**src/rtl/snoop_dispatch_pkg.sv**
```systemverilog
// snoop_dispatch_pkg
// Shared definitions for the snooper dispatcher.
// Contents:
//   state_e         - dispatcher FSM encoding (idle / stream / finish)
//   sel_width()     - select width for an N-entry VM array (minimum 1 bit)
//   NVmsDefault     - default VM count
//   SelWidthDefault - select width for the default VM count
package snoop_dispatch_pkg;

   typedef enum logic [1:0] {
      StIdle   = 2'd0,
      StStream = 2'd1,
      StFinish = 2'd2
   } state_e;

   function automatic int unsigned sel_width(input int unsigned n);
      return (n > 1) ? $clog2(n) : 1;
   endfunction

   localparam int unsigned NVmsDefault     = 4;
   localparam int unsigned SelWidthDefault = sel_width(NVmsDefault);

endpackage

```
**src/rtl/snoop_dispatch_if.sv**
```systemverilog
// snoop_dispatch_if
// Bundles the upstream snooper bus and the broadcast VM-side bus.
// Upstream: up_wr_addr, up_wr_data, up_wr_en, up_done (to dispatcher), up_ready (from it).
// VM side:  vm_wr_addr, vm_wr_data, vm_wr_en, vm_done (from dispatcher), vm_ready (to it).
// Modports: master = snooper / VM array side, slave = dispatcher side.
interface snoop_dispatch_if #(
   parameter int unsigned N_VMS                = 4,
   parameter int unsigned SNOOP_FWD_ADDR_WIDTH = 9,
   parameter int unsigned DATA_WIDTH           = 64
);
   logic [SNOOP_FWD_ADDR_WIDTH-1:0] up_wr_addr;
   logic [DATA_WIDTH-1:0]           up_wr_data;
   logic                            up_wr_en;
   logic                            up_done;
   logic                            up_ready;

   logic [SNOOP_FWD_ADDR_WIDTH-1:0] vm_wr_addr;
   logic [DATA_WIDTH-1:0]           vm_wr_data;
   logic [N_VMS-1:0]                vm_wr_en;
   logic [N_VMS-1:0]                vm_done;
   logic [N_VMS-1:0]                vm_ready;

   modport master (
      output up_wr_addr, up_wr_data, up_wr_en, up_done, vm_ready,
      input  up_ready, vm_wr_addr, vm_wr_data, vm_wr_en, vm_done
   );

   modport slave (
      input  up_wr_addr, up_wr_data, up_wr_en, up_done, vm_ready,
      output up_ready, vm_wr_addr, vm_wr_data, vm_wr_en, vm_done
   );
endinterface

```
**src/rtl/snoop_dispatch_rr_pick.sv**
```systemverilog
// rr_pick
// Combinational circular priority picker: returns the first set bit of req at or after
// ptr, wrapping from N_VMS-1 back to 0.
// Ports:
//   req   in  N_VMS - request vector
//   ptr   in  SEL_W - search start index (must be < N_VMS)
//   idx   out SEL_W - selected index (0 when nothing requested)
//   valid out 1     - at least one request bit is set
module rr_pick
   import snoop_dispatch_pkg::*;
#(
   parameter int unsigned N_VMS = 4,
   localparam int unsigned SEL_W = sel_width(N_VMS)
) (
   input  logic [N_VMS-1:0] req,
   input  logic [SEL_W-1:0] ptr,
   output logic [SEL_W-1:0] idx,
   output logic             valid
);

   int               cand;
   logic [SEL_W-1:0] cand_idx;

   always_comb begin
      idx      = '0;
      valid    = 1'b0;
      cand     = 0;
      cand_idx = '0;
      for (int i = 0; i < int'(N_VMS); i++) begin
         cand     = (int'(ptr) + i) % int'(N_VMS);
         cand_idx = SEL_W'(cand);
         if (!valid && req[cand_idx]) begin
            valid = 1'b1;
            idx   = cand_idx;
         end
      end
   end

endmodule

```
**src/rtl/snoop_dispatch.sv**
```systemverilog
// snoop_dispatch
// Round-robin dispatcher sharing one upstream packet snooper among N_VMS bpfvm instances.
// A packet is granted to the next ready VM, its beats are registered and forwarded to that
// VM only, and a single-cycle done pulse closes it.
// Ports:
//   clk, rst        - clock and asynchronous active-high reset
//   bus (slave)     - upstream snooper bus plus broadcast VM bus (see snoop_dispatch_if)
//   grant_idx       - index of the current or most recently granted VM
//   pkt_count       - packets dispatched, wraps modulo 2^32
//   err_wr_unready  - sticky: a write arrived while no VM was granted
module snoop_dispatch
   import snoop_dispatch_pkg::*;
#(
   parameter int unsigned N_VMS                = 4,
   parameter int unsigned SNOOP_FWD_ADDR_WIDTH = 9,
   parameter int unsigned DATA_WIDTH           = 64,
   localparam int unsigned SEL_W = sel_width(N_VMS)
) (
   input  logic             clk,
   input  logic             rst,
   snoop_dispatch_if.slave  bus,
   output logic [SEL_W-1:0] grant_idx,
   output logic [31:0]      pkt_count,
   output logic             err_wr_unready
);

   state_e                          state_q, state_d;
   logic [SEL_W-1:0]                grant_q, grant_d;
   logic [SEL_W-1:0]                rr_ptr_q, rr_ptr_d;
   logic [31:0]                     pkt_count_q, pkt_count_d;
   logic                            err_q, err_d;
   logic [SNOOP_FWD_ADDR_WIDTH-1:0] addr_q, addr_d;
   logic [DATA_WIDTH-1:0]           data_q, data_d;
   logic [N_VMS-1:0]                wr_en_q, wr_en_d;

   logic [N_VMS-1:0] grant_onehot;
   logic [SEL_W-1:0] pick_idx;
   logic             pick_valid;

   rr_pick #(
      .N_VMS (N_VMS)
   ) u_rr_pick (
      .req   (bus.vm_ready),
      .ptr   (rr_ptr_q),
      .idx   (pick_idx),
      .valid (pick_valid)
   );

   always_comb begin
      grant_onehot          = '0;
      grant_onehot[grant_q] = 1'b1;
   end

   always_comb begin
      state_d     = state_q;
      grant_d     = grant_q;
      rr_ptr_d    = rr_ptr_q;
      pkt_count_d = pkt_count_q;
      err_d       = err_q;
      addr_d      = addr_q;
      data_d      = data_q;
      wr_en_d     = '0;

      case (state_q)
         StIdle: begin
            if (pick_valid) begin
               grant_d = pick_idx;
               state_d = StStream;
            end
         end
         StStream: begin
            // A beat coinciding with up_done is still forwarded.
            if (bus.up_wr_en) begin
               wr_en_d = grant_onehot;
               addr_d  = bus.up_wr_addr;
               data_d  = bus.up_wr_data;
            end
            if (bus.up_done) begin
               state_d = StFinish;
            end
         end
         StFinish: begin
            pkt_count_d = pkt_count_q + 32'd1;
            rr_ptr_d    = (grant_q == SEL_W'(N_VMS - 1)) ? '0 : grant_q + SEL_W'(1);
            state_d     = StIdle;
         end
         default: begin
            state_d = StIdle;
         end
      endcase

      // Beats outside STREAM are dropped and flagged until reset.
      if (bus.up_wr_en && (state_q != StStream)) begin
         err_d = 1'b1;
      end
   end

   always_ff @(posedge clk or posedge rst) begin
      if (rst) begin
         state_q     <= StIdle;
         grant_q     <= '0;
         rr_ptr_q    <= '0;
         pkt_count_q <= '0;
         err_q       <= 1'b0;
         addr_q      <= '0;
         data_q      <= '0;
         wr_en_q     <= '0;
      end else begin
         state_q     <= state_d;
         grant_q     <= grant_d;
         rr_ptr_q    <= rr_ptr_d;
         pkt_count_q <= pkt_count_d;
         err_q       <= err_d;
         addr_q      <= addr_d;
         data_q      <= data_d;
         wr_en_q     <= wr_en_d;
      end
   end

   // FINISH lasts exactly one cycle, so decoding done from state gives a one-cycle pulse.
   assign bus.up_ready   = (state_q == StStream);
   assign bus.vm_done    = (state_q == StFinish) ? grant_onehot : '0;
   assign bus.vm_wr_en   = wr_en_q;
   assign bus.vm_wr_addr = addr_q;
   assign bus.vm_wr_data = data_q;

   assign grant_idx      = grant_q;
   assign pkt_count      = pkt_count_q;
   assign err_wr_unready = err_q;

endmodule
```
**src/flat_wrapper.sv**
```systemverilog
// flat-port wrapper written by rule: the top's interface ports become plain ports
module snoop_dispatch_flat import snoop_dispatch_pkg::*;
#(
   parameter int unsigned N_VMS                = 4,
   parameter int unsigned SNOOP_FWD_ADDR_WIDTH = 9,
   parameter int unsigned DATA_WIDTH           = 64,
   localparam int unsigned SEL_W = sel_width(N_VMS)
)
  (clk, rst, grant_idx, pkt_count, err_wr_unready, bus_up_wr_addr, bus_up_wr_data, bus_up_wr_en, bus_up_done, bus_vm_ready, bus_up_ready, bus_vm_wr_addr, bus_vm_wr_data, bus_vm_wr_en, bus_vm_done);
  snoop_dispatch_if #(.N_VMS(N_VMS), .SNOOP_FWD_ADDR_WIDTH(SNOOP_FWD_ADDR_WIDTH), .DATA_WIDTH(DATA_WIDTH)) bus_i ();
  input  logic clk;
  input  logic rst;
  output logic [SEL_W-1:0] grant_idx;
  output logic [31:0] pkt_count;
  output logic err_wr_unready;
  input wire logic [$bits(bus_i.up_wr_addr)-1:0] bus_up_wr_addr;
  input wire logic [$bits(bus_i.up_wr_data)-1:0] bus_up_wr_data;
  input wire logic [$bits(bus_i.up_wr_en)-1:0] bus_up_wr_en;
  input wire logic [$bits(bus_i.up_done)-1:0] bus_up_done;
  input wire logic [$bits(bus_i.vm_ready)-1:0] bus_vm_ready;
  output wire logic [$bits(bus_i.up_ready)-1:0] bus_up_ready;
  output wire logic [$bits(bus_i.vm_wr_addr)-1:0] bus_vm_wr_addr;
  output wire logic [$bits(bus_i.vm_wr_data)-1:0] bus_vm_wr_data;
  output wire logic [$bits(bus_i.vm_wr_en)-1:0] bus_vm_wr_en;
  output wire logic [$bits(bus_i.vm_done)-1:0] bus_vm_done;
  assign bus_i.up_wr_addr = bus_up_wr_addr;
  assign bus_i.up_wr_data = bus_up_wr_data;
  assign bus_i.up_wr_en = bus_up_wr_en;
  assign bus_i.up_done = bus_up_done;
  assign bus_i.vm_ready = bus_vm_ready;
  assign bus_up_ready = bus_i.up_ready;
  assign bus_vm_wr_addr = bus_i.vm_wr_addr;
  assign bus_vm_wr_data = bus_i.vm_wr_data;
  assign bus_vm_wr_en = bus_i.vm_wr_en;
  assign bus_vm_done = bus_i.vm_done;
  snoop_dispatch #(.N_VMS(N_VMS), .SNOOP_FWD_ADDR_WIDTH(SNOOP_FWD_ADDR_WIDTH), .DATA_WIDTH(DATA_WIDTH)) u_core (.clk(clk), .rst(rst), .bus(bus_i), .grant_idx(grant_idx), .pkt_count(pkt_count), .err_wr_unready(err_wr_unready));
endmodule
```
**config.mk**
```make
export PLATFORM = asap7
export DESIGN_NAME = snoop_dispatch_flat
export DESIGN_NICKNAME = d
export VERILOG_FILES = /design/src/rtl/snoop_dispatch_pkg.sv /design/src/rtl/snoop_dispatch_if.sv /design/src/rtl/snoop_dispatch_rr_pick.sv /design/src/rtl/snoop_dispatch.sv /design/src/flat_wrapper.sv
export SDC_FILE = /design/constraint.sdc
export NUM_CORES = 1
export LEC_CHECK = 0
export BUFFER_PORTS_ARGS = -buffer_cell BUFx2_ASAP7_75t_R
export CAP_MARGIN = 20
export CORE_ASPECT_RATIO = 1.25
export CORE_MARGIN = 1.2
export CORE_UTILIZATION = 56
export CORNER = WC
export CTS_CLUSTER_DIAMETER = 8
export DETAILED_ROUTE_END_ITERATION = 8
export GPL_ROUTABILITY_DRIVEN = 1
export PLACE_DENSITY = 0.84
export SYNTH_ARGS = -nofsm -noshare
export SYNTH_HDL_FRONTEND = slang
export SYNTH_SLANG_ARGS = --single-unit
```
**constraint.sdc**
```tcl
# times in ps, capacitances in fF
create_clock -name clk -period 1680 [get_ports clk]
set_input_delay 504 -clock clk [delete_from_list [all_inputs] [get_ports clk]]
set_output_delay 504 -clock clk [all_outputs]
set_load 2 [all_outputs]
```
==> impl_results.md, run 1 <==
- Status: finished, final reports clean
- Setup TNS: 0 ps
- Seq. cell area: 44.0 µm²
- Worst Path Buf+Inv: 2
- M3 routed WL: 817 µm
- P per Cell Area: 2320 nW/µm²
- Core Util, Final: 76.7%
- Vias: 5774
- Endpoint class of the critical path: output pin
- Chip Height: 15.7 µm
- Seq pwr share: 37.2%
- # H-tree levels: 4
- Cell variety after synth: 29
- Kind of critical path: flop to output pin
- Clock Sinks: 116
- Final setup vio count: 0
- Ys Warns: 1
- Pin count of the biggest net entering global routing: 78
- Setup repair after global routing missed its margin: false
- Bufs on Longest Clock Path: 2
- Cell taking the most area after synthesis: DFFASRHQNx1
- Hold-fix buffers at CTS: 0
- TritonCTS clock tree: built
- Slowest CP cell: DFFASRHQNx1
- DRC Markers: 0
- Final wirelength: 1750 µm
- Achievable Freq: 1050 MHz
- Routed Antenna Nets: 0
- Final Hold Viols: 0
- Slew headroom: 21.3%
- First-pass GRT wire length: 2750 µm
- Share of cells above drive strength 1: 50.5%
- Core area: 136 µm²
- Top_reg_cell synth: DFFASRHQNx1
- Pre-CTS setup slack: 693 ps
- GRT Overall Usage: 10.5%
- Die Footprint: 204 µm²
- Critical Path Source Type: flop
- Initial core utilization: 57.8%
- Max Clock Skew: 8.69 ps
- PortBufs: 197
- 1st-iter DRT viols: 130
- RD Place Congestion: 0.583
- Switch Pwr: 77.1 µW
- Leak: 1080 nW
- Register area share after synthesis: 55.7%
- Comb pwr share: 34.0%
- Top cell type's share of synthesized area: 55.7%
- Critical path peak fanout: 9
- # diodes: 0
- Power Total: 243 µW
- Layout filler cell count: 669
- Max Cap Viol: 0
- Worst Path Arrival: 446 ps
- Clock transition at path regs: 22 ps
- Synthesized cell area: 78.9 µm²
- Die W: 13.0 µm
- Async S/R FF share, synth: 100%
- Wl on M2: 548 µm
- Maximum vdd drop: 1320 µV
- Crit-path cells: INVx1 > AND2x2 > AND3x1 > BUFx2
- Routed wl M4: 239 µm
- Top sig layer: M5
- Routed length per instance: 1.84 µm
- Grt total ovfl: 0
- Crit share post-route: 56.6%
- FP Rows: 48
- Area contributors post-synth: DFFASRHQNx1 56%, OA21x2 9.8%, OR2x2 8.4%
- Post-CTS setup buffer count: 0
- Post-Syn Instances: 528
- Worst Hold Class: flop to flop
- Seq cells post-synth: 116
- Placed Instance Area: 99.6 µm²
- Area growth syn-to-layout: 32.6%
- Worst slew pin tran: 252 ps
- Number of buffers created by CTS: 17
- Final #Nets: 920
- Hpwl dp: 1340 µm
- Post-route cell area: 105 µm²
- First drt pass iteration count: 4
- Slew Limit Fails: 0
- Setup WS post-layout: 730 ps
- CP top delay family: flip-flops
- Footprint of the multi-input gates: 27.7 µm²
- Power Internal: 165 µW
- Clock network power share: 28.7%
- Number of primary I/O pins: 198
- Max incr delay on CP: 131 ps
- Resize count post-CTS: 0
- Later-pin clock latency in the skew report: 120 ps
- Tmin final: 950 ps
- Vias in the first global route: 5556
- Sw Share: 31.8%
- Vias per inst: 6.09
- Syn avg cell area: 0.149 µm²
- Clock root buffer: BUFx4
- Critical Path RT: 1176 ps
## cell type report
type | count | share of cell area (%)
Clock buffer | 22 | 4.01
Inverter | 123 | 5.20
Multi-Input combinational cell | 265 | 26.5
Timing Repair Buffer | 200 | 14.0
Sequential cell | 116 | 42.0
Tap cell | 96 | 2.67
Tie cell | 116 | 4.85
Clock inverter | 10 | 0.822
## cell usage after synthesis (2+ instances only)
master and count:
AND2x2 6, AO21x1 2, BUFx6f 2, OA21x2 76, AO32x1 2, OR4x2 5, OR2x2 76, AOI21x1 2
XNOR2x1 2, AOI22x1 2, OR4x1 13, OR3x1 11, AND3x1 11, DFFASRHQNx1 116, NOR2x1 6, XNOR2x2 28
OR5x1 5, NAND2x1 6, INVx1 122, OA211x2 3, OAI21x1 4, BUFx2 21
## worst paths after layout
| path | startpoint | to | slack (ps) | depth (start not counted) |
|---|---|---|---|---|
| worst max-delay path | u_core.state_q[1] | bus_vm_done[2] | 730 | 4 |
| worst min-delay path | u_core.err_wr_unready | u_core.err_wr_unready | 81 | 1 |
| worst max register to register | u_core.state_q[1] | u_core.bus.vm_wr_data[2] | 1035 | 5 |
| worst min register to register | u_core.err_wr_unready | u_core.err_wr_unready | 81 | 1 |
| max in group asynchronous | rst | u_core.bus.vm_wr_data[57] | 1001 | 3 |
| min in group asynchronous | rst | u_core.pkt_count[27] | 426 | 2 |
## cells in the final DEF (no fill, tap or decap), drive strengths merged
cell type and count:
BUF 222, INV 133, DFFASRHQN 116, TIEHI 116, OR2 77, OA21 76
XNOR2 30, OR4 18, OR3 11, AND3 11, NAND2 6, AND2 6
NOR2 6, OR5 6, OAI21 4, OA211 3, AO21 2, AO32 2
AOI22 2, AOI21 2, NAND3 1, AO22 1, NOR3 1
## per-layer routing
metal	up-vias	global-route usage, %
M1	2130	-
M2	3031	22.2
M4	126	4.34
M6	0	0
M7	-	0
M3	487	20.2
M5	0	5.40
## metrics by stage
stage | hold slack, ps | instances
finish | 80.6 | 948
floorplan | 77.7 | 643
global route | 86.8 | 948
CTS | 82.2 | 948
detailed placement | 82.4 | 916
global placement | 83.5 | 916
## power groups by stage
stage	Combinational (mW)	Clock [mW]	Sequential [mW]
final	0.0827	0.0698	0.0903
after global routing	0.0869	0.0726	0.0915
after CTS	0.0832	0.0703	0.0904
after detailed placement	0.0827	0	0.0915
after global placement	0.0815	0	0.0912
after floorplan	0.0581	0	0.0891
## cells by family after synthesis
group | synth area share, %
other | 0.0554
flip-flops | 55.7
AO/OA/AOI/OAI | 12.2
buffers and inverters | 9.14
XOR/XNOR | 6.13
AND/OR/NAND/NOR | 16.7
## state kept, by name, summed over array words and instances (netlist names)
register and flops:
u_core.bus.vm_wr_data 64, u_core.pkt_count 32, u_core.bus.vm_wr_addr 9, u_core.bus.vm_wr_en 4
u_core.grant_idx 2, u_core.rr_ptr_q 2, u_core.state_q 2, u_core.err_wr_unready 1
Power figures use the tool's default switching activity.
==> run 2: changes to the inputs <==
--- a/config.mk
+++ b/config.mk
@@ -9,12 +9,12 @@
 export CAP_MARGIN = 20
 export CORE_ASPECT_RATIO = 1.25
 export CORE_MARGIN = 1.2
-export CORE_UTILIZATION = 56
+export CORE_UTILIZATION = 52
 export CORNER = WC
 export CTS_CLUSTER_DIAMETER = 8
 export DETAILED_ROUTE_END_ITERATION = 8
 export GPL_ROUTABILITY_DRIVEN = 1
-export PLACE_DENSITY = 0.84
+export PLACE_DENSITY = 0.79
 export SYNTH_ARGS = -nofsm -noshare
 export SYNTH_HDL_FRONTEND = slang
 export SYNTH_SLANG_ARGS = --single-unit
==> constraint.sdc (replaced) <==
# times in ps, capacitances in fF
create_clock -name clk -period 910 [get_ports clk]
set_input_delay 273 -clock clk [delete_from_list [all_inputs] [get_ports clk]]
set_output_delay 273 -clock clk [all_outputs]
set_load 2 [all_outputs]
==> run 2 against run 1 <==
Effect of this change:
- first-iteration DRC count is 22% lower
- die area grew 6.4%
- hold slack gained 8.1 ps
- sequential power is 85% higher
- power rose by 85%
- critical path depth did not move
==> impl_results.md, run 2 (synthesized netlist as in run 1, its figures left out) <==
- Status: finished, final reports clean
- Final Hold Viols: 0
- Worst slew pin tran: 251 ps
- Number of buffers created by CTS: 17
- Slew headroom: 21.6%
- Hpwl dp: 1320 µm
- Vias per inst: 6.05
- Tmin final: 721 ps
- Grt total ovfl: 0
- Critical Path Source Type: flop
- Endpoint class of the critical path: output pin
- Final wirelength: 1760 µm
- Resize count post-CTS: 0
- First drt pass iteration count: 4
- Achievable Freq: 1390 MHz
- Hold-fix buffers at CTS: 0
- Crit path from: u_core.state_q[1]
- Clock root buffer: BUFx4
- Max Clock Skew: 7.54 ps
- Max Cap Viol: 0
- FP Rows: 50
- Most common cell after layout, fill and taps aside: BUFx2
- # diodes: 0
- Maximum vdd drop: 2340 µV
- Seq. cell area: 44.0 µm²
- Share of cells above drive strength 1: 50.5%
- Setup TNS: 0 ps
- RD Place Congestion: 0.547
- Max reg flops: 64
- Chip Height: 16.2 µm
- Area growth syn-to-layout: 32.9%
- Routed Antenna Nets: 0
- GRT Overall Usage: 9.89%
- Worst Hold Class: flop to flop
- # H-tree levels: 4
- Die W: 13.4 µm
- Worst r2r src: u_core.pkt_count[1]
- Post-CTS setup buffer count: 0
- Core area: 148 µm²
- Routed length per instance: 1.85 µm
- Bufs on Longest Clock Path: 2
- Critical path peak fanout: 9
- Crit share post-route: 79.3%
- DRC Markers: 0
- Final #Nets: 920
- Placed cells: 920
- Footprint of the multi-input gates: 27.7 µm²
- Min-delay src: u_core.err_wr_unready
- Vias in the first global route: 5567
- 1st-iter DRT viols: 101
- Core Util, Final: 70.9%
- PortBufs: 197
- Worst Path Arrival: 448 ps
- Final setup vio count: 0
- Later-pin clock latency in the skew report: 120 ps
- Placed Instance Area: 99.8 µm²
- TritonCTS clock tree: built
- Vias: 5764
- Clock transition at path regs: 21 ps
- P per Cell Area: 4290 nW/µm²
- Post-Layout Cell Count: 952
- Post-route cell area: 105 µm²
- Clock Sinks: 116
- Layout filler cell count: 797
- Die Footprint: 217 µm²
- Leak: 1080 nW
- Initial core utilization: 53.3%
- Setup repair after global routing missed its margin: false
- Critical Path RT: 637 ps
- Worst hold slack: 88.7 ps
- Commonest non-fill, non-tap cells in the layout: 201 x BUFx2, 121 x INVx1, 116 x DFFASRHQNx1, 116 x TIEHIx1
- Slew Limit Fails: 0
- Pin count of the biggest net entering global routing: 78
- Number of primary I/O pins: 198
- First-pass GRT wire length: 2800 µm
- Kind of critical path: flop to output pin
-- run 2: cell type report --
type	count	share of cell area [%]
tie	116	4.84
sequential	116	41.9
multi-input combinational	265	26.4
clock buffer	26	4.43
timing repair buffer	200	14.0
inverter	123	5.18
clock inverter	6	0.445
tap	100	2.78
-- run 2: stage by stage --
stage,setup slack [ps],power [mW]
2_1_floorplan,88.8,0.271
3_3_place_gp,295,0.319
3_5_place_dp,288,0.321
4_1_cts,189,0.452
5_1_grt,168,0.465
6_report,189,0.450
-- run 2: path summary, 6_finish.rpt --
path	endpoint	slack (ps)	cells past startpoint
min in group asynchronous	u_core.pkt_count[3]	208	2
worst min register to register	u_core.err_wr_unready	89	1
worst max-delay path	bus_vm_done[1]	189	4
worst max register to register	u_core.pkt_count[20]	367	5
worst min-delay path	u_core.err_wr_unready	89	1
max in group asynchronous	u_core.pkt_count[8]	485	3
-- run 2: power breakdown --
part / total, mW / internal (mW) / switching, mW / leakage, nW
registers: 0.167 / 0.151 / 0.0157 / 281
logic: 0.152 / 0.0750 / 0.0763 / 697
clock network: 0.131 / 0.0831 / 0.0479 / 101
total: 0.450 / 0.309 / 0.140 / 1080
-- run 2: worst max-delay path: stages (launching register included) --
cell         delay, ps
DFFASRHQNx1        132
INVx1               65
AND2x2              56
AND3x1              40
BUFx2               35
-- run 2: layer usage --
metal / wire length [µm] / part of all wire [%] / global-route usage (%)
M5: 121 / 6.9 / 4.37
M2: 589 / 33 / 21.0
M7: 0 / 0 / 0
M4: 195 / 11 / 3.76
M3: 855 / 49 / 19.6
M6: 0 / 0 / 0
==> run 3: changes to the inputs <==
--- a/config.mk
+++ b/config.mk
@@ -5,16 +5,17 @@
 export SDC_FILE = /design/constraint.sdc
 export NUM_CORES = 1
 export LEC_CHECK = 0
+export ABC_AREA = 1
 export BUFFER_PORTS_ARGS = -buffer_cell BUFx2_ASAP7_75t_R
 export CAP_MARGIN = 20
 export CORE_ASPECT_RATIO = 1.25
 export CORE_MARGIN = 1.2
-export CORE_UTILIZATION = 52
+export CORE_UTILIZATION = 54
 export CORNER = WC
 export CTS_CLUSTER_DIAMETER = 8
 export DETAILED_ROUTE_END_ITERATION = 8
 export GPL_ROUTABILITY_DRIVEN = 1
-export PLACE_DENSITY = 0.79
+export PLACE_DENSITY = 0.8
 export SYNTH_ARGS = -nofsm -noshare
 export SYNTH_HDL_FRONTEND = slang
 export SYNTH_SLANG_ARGS = --single-unit
==> constraint.sdc (replaced) <==
# times in ps, capacitances in fF
create_clock -name clk -period 690 [get_ports clk]
set_input_delay 207 -clock clk [delete_from_list [all_inputs] [get_ports clk]]
set_output_delay 207 -clock clk [all_outputs]
set_load 2 [all_outputs]
==> run 3 against run 2 <==
Effect of this change:
- sequential share of layout area down 3.3 points
- critical path type unchanged
- largest power group is now combinational logic
- non-clock buffer count increased by 8
- core utilization grew 0.66 points
- cell count is 12% higher
==> impl_results.md, run 3 <==
- # diodes: 0
- Hold-fix buffers at CTS: 0
- Top cell type's share of synthesized area: 50.0%
- Clock Sinks: 116
- Worst Path Arrival: 422 ps
- Crit share post-route: 91.2%
- Seq cells post-synth: 116
- RD Place Congestion: 0.545
- P per Cell Area: 6560 nW/µm²
- Final Hold Viols: 0
- Final setup vio count: 0
- Power Total: 747 µW
- Synthesized cell area: 87.9 µm²
- Number of primary I/O pins: 198
- Final wirelength: 1810 µm
- Routed Antenna Nets: 0
- Max reg flops: 64
- Critical Path Source Type: flop
- Die W: 13.8 µm
- Setup repair after global routing missed its margin: false
- GRT Overall Usage: 9.60%
- Area contributors post-synth: DFFASRHQNx1 50%, NOR2x1 13%, AO21x1 7.8%
- Core area: 159 µm²
- Area growth syn-to-layout: 29.5%
- Post-CTS setup buffer count: 0
- Most frequent cell after synthesis: INVx1
- Max Cap Viol: 0
- Leak: 1090 nW
- Bufs on Longest Clock Path: 2
- Vias per inst: 5.82
- Commonest non-fill, non-tap cells in the layout: 203 x BUFx2, 130 x INVx1, 130 x NOR2x1
- Slew Limit Fails: 0
- Routed wl M4: 212 µm
- Worst r2r src: u_core.rr_ptr_q[0]
- Cell taking the most area after synthesis: DFFASRHQNx1
- Wl on M2: 652 µm
- Syn avg cell area: 0.141 µm²
- Achievable Freq: 1590 MHz
- Min-delay src: bus_up_done
- Tmin final: 629 ps
- Routed length per instance: 1.70 µm
- Critical Path RT: 483 ps
- FF-to-FF setup slack: 217 ps
- DRC Markers: 0
- Status: finished, final reports clean
- Worst slew pin tran: 253 ps
- Setup WS post-layout: 60.9 ps
- Top_reg_cell synth: DFFASRHQNx1
- Initial core utilization: 55.2%
- Vias: 6179
- FP Rows: 52
- Async S/R FF share, synth: 100%
- M3 routed WL: 849 µm
- Final #Nets: 1027
- Kind of critical path: flop to output pin
- Vias in the first global route: 5820
- Synth top cells by count: 131 x INVx1, 130 x NOR2x1, 116 x DFFASRHQNx1
- Share of cells above drive strength 1: 31.2%
- Slew headroom: 20.9%
- Number of buffers created by CTS: 17
- Register area share after synthesis: 50.0%
- Endpoint class of the critical path: output pin
- Clock transition at path regs: 21 ps
- Max Clock Skew: 8.40 ps
- First-pass GRT wire length: 2870 µm
- Most common cell after layout, fill and taps aside: BUFx2
- Chip Height: 16.7 µm
- Die Footprint: 230 µm²
- Grt total ovfl: 0
- Cell variety after synth: 29
- TritonCTS clock tree: built
- First drt pass iteration count: 2
- Later-pin clock latency in the skew report: 122 ps
- Crit path from: u_core.state_q[0]
- 1st-iter DRT viols: 123
- Maximum vdd drop: 1950 µV
- # H-tree levels: 4
- Pre-CTS setup slack: 160 ps
- PortBufs: 197
- Clock root buffer: BUFx4
- Worst Hold Class: input pin to flop
- Setup TNS: 0 ps
- Resize count post-CTS: 0
- Critical path peak fanout: 12
- Ys Warns: 1
- Hpwl dp: 1430 µm
- Core Util, Final: 71.5%
- Pin count of the biggest net entering global routing: 79
- Post-Syn Instances: 623
run 3: changes by cell type after synthesis, sizes merged, moves of 8 or more:
cell / change
XNOR2: -29
AO21: +76
OR2: -77
OA21: -75
NAND2: +33
OR3: -10
OAI21: +8
NOR2: +129
AND3: +8
OR4: -17
INV: +13
XOR2: +28
run 3: critical path: stages (launching register included):
cell,delay [ps]
DFFASRHQNx1,117
INVx2,34
NOR2x2,56
AND3x1,57
BUFx2,36
run 3: logic make-up after synthesis:
family	count (synthesis)	share of synthesized area, %
AO/OA/AOI/OAI	97	10.3
buffers and inverters	155	9.75
XOR/XNOR	29	5.31
other	1	0.0497
flip-flops	116	50.0
AND/OR/NAND/NOR	225	24.6
run 3: final timing paths:
kind,to,cells after the start
hold reg to reg,u_core.err_wr_unready,2
min in group asynchronous,u_core.bus.vm_wr_data[1],2
max in group asynchronous,u_core.bus.vm_wr_data[42],3
setup reg to reg,u_core.grant_idx[1],7
hold / removal,u_core.state_q[0],2
setup / recovery,bus_vm_done[1],4
run 3: layout make-up:
type	count	area, µm²
Tap cell	104	3.03
Sequential cell	116	44.0
Timing Repair Buffer	208	15.4
Inverter	136	6.11
Multi-Input combinational cell	351	35.4
Clock buffer	24	4.42
Clock inverter	7	0.554
Fill cell	845	45.3
Tie cell	116	5.07
run 3: metal layers:
| metal | part of all wire [%] | up-vias | global-route usage [%] |
|---|---|---|---|
| M1 | - | 2393 | - |
| M2 | 36 | 3268 | 21.4 |
| M3 | 47 | 408 | 18.8 |
| M4 | 12 | 110 | 3.72 |
| M5 | 5.1 | 0 | 3.44 |
| M6 | 0 | 0 | 0 |
| M7 | 0 | - | 0 |
run 3: through the flow:
| stage | area [µm²] | cells | hold WS (ps) |
|---|---|---|---|
| 3_3_place_gp | 109 | 1031 | 101 |
| 5_1_grt | 114 | 1062 | 94.4 |
| 2_1_floorplan | 93.0 | 738 | 103 |
| 3_5_place_dp | 109 | 1031 | 101 |
| 4_1_cts | 114 | 1062 | 96.9 |
| 6_report | 114 | 1062 | 101 |
run 3: report_power, final:
part / internal [mW] / total [mW] / switching, mW
clock network: 0.105 / 0.168 / 0.0628
registers: 0.219 / 0.267 / 0.0479
logic: 0.147 / 0.312 / 0.164
total: 0.471 / 0.747 / 0.275
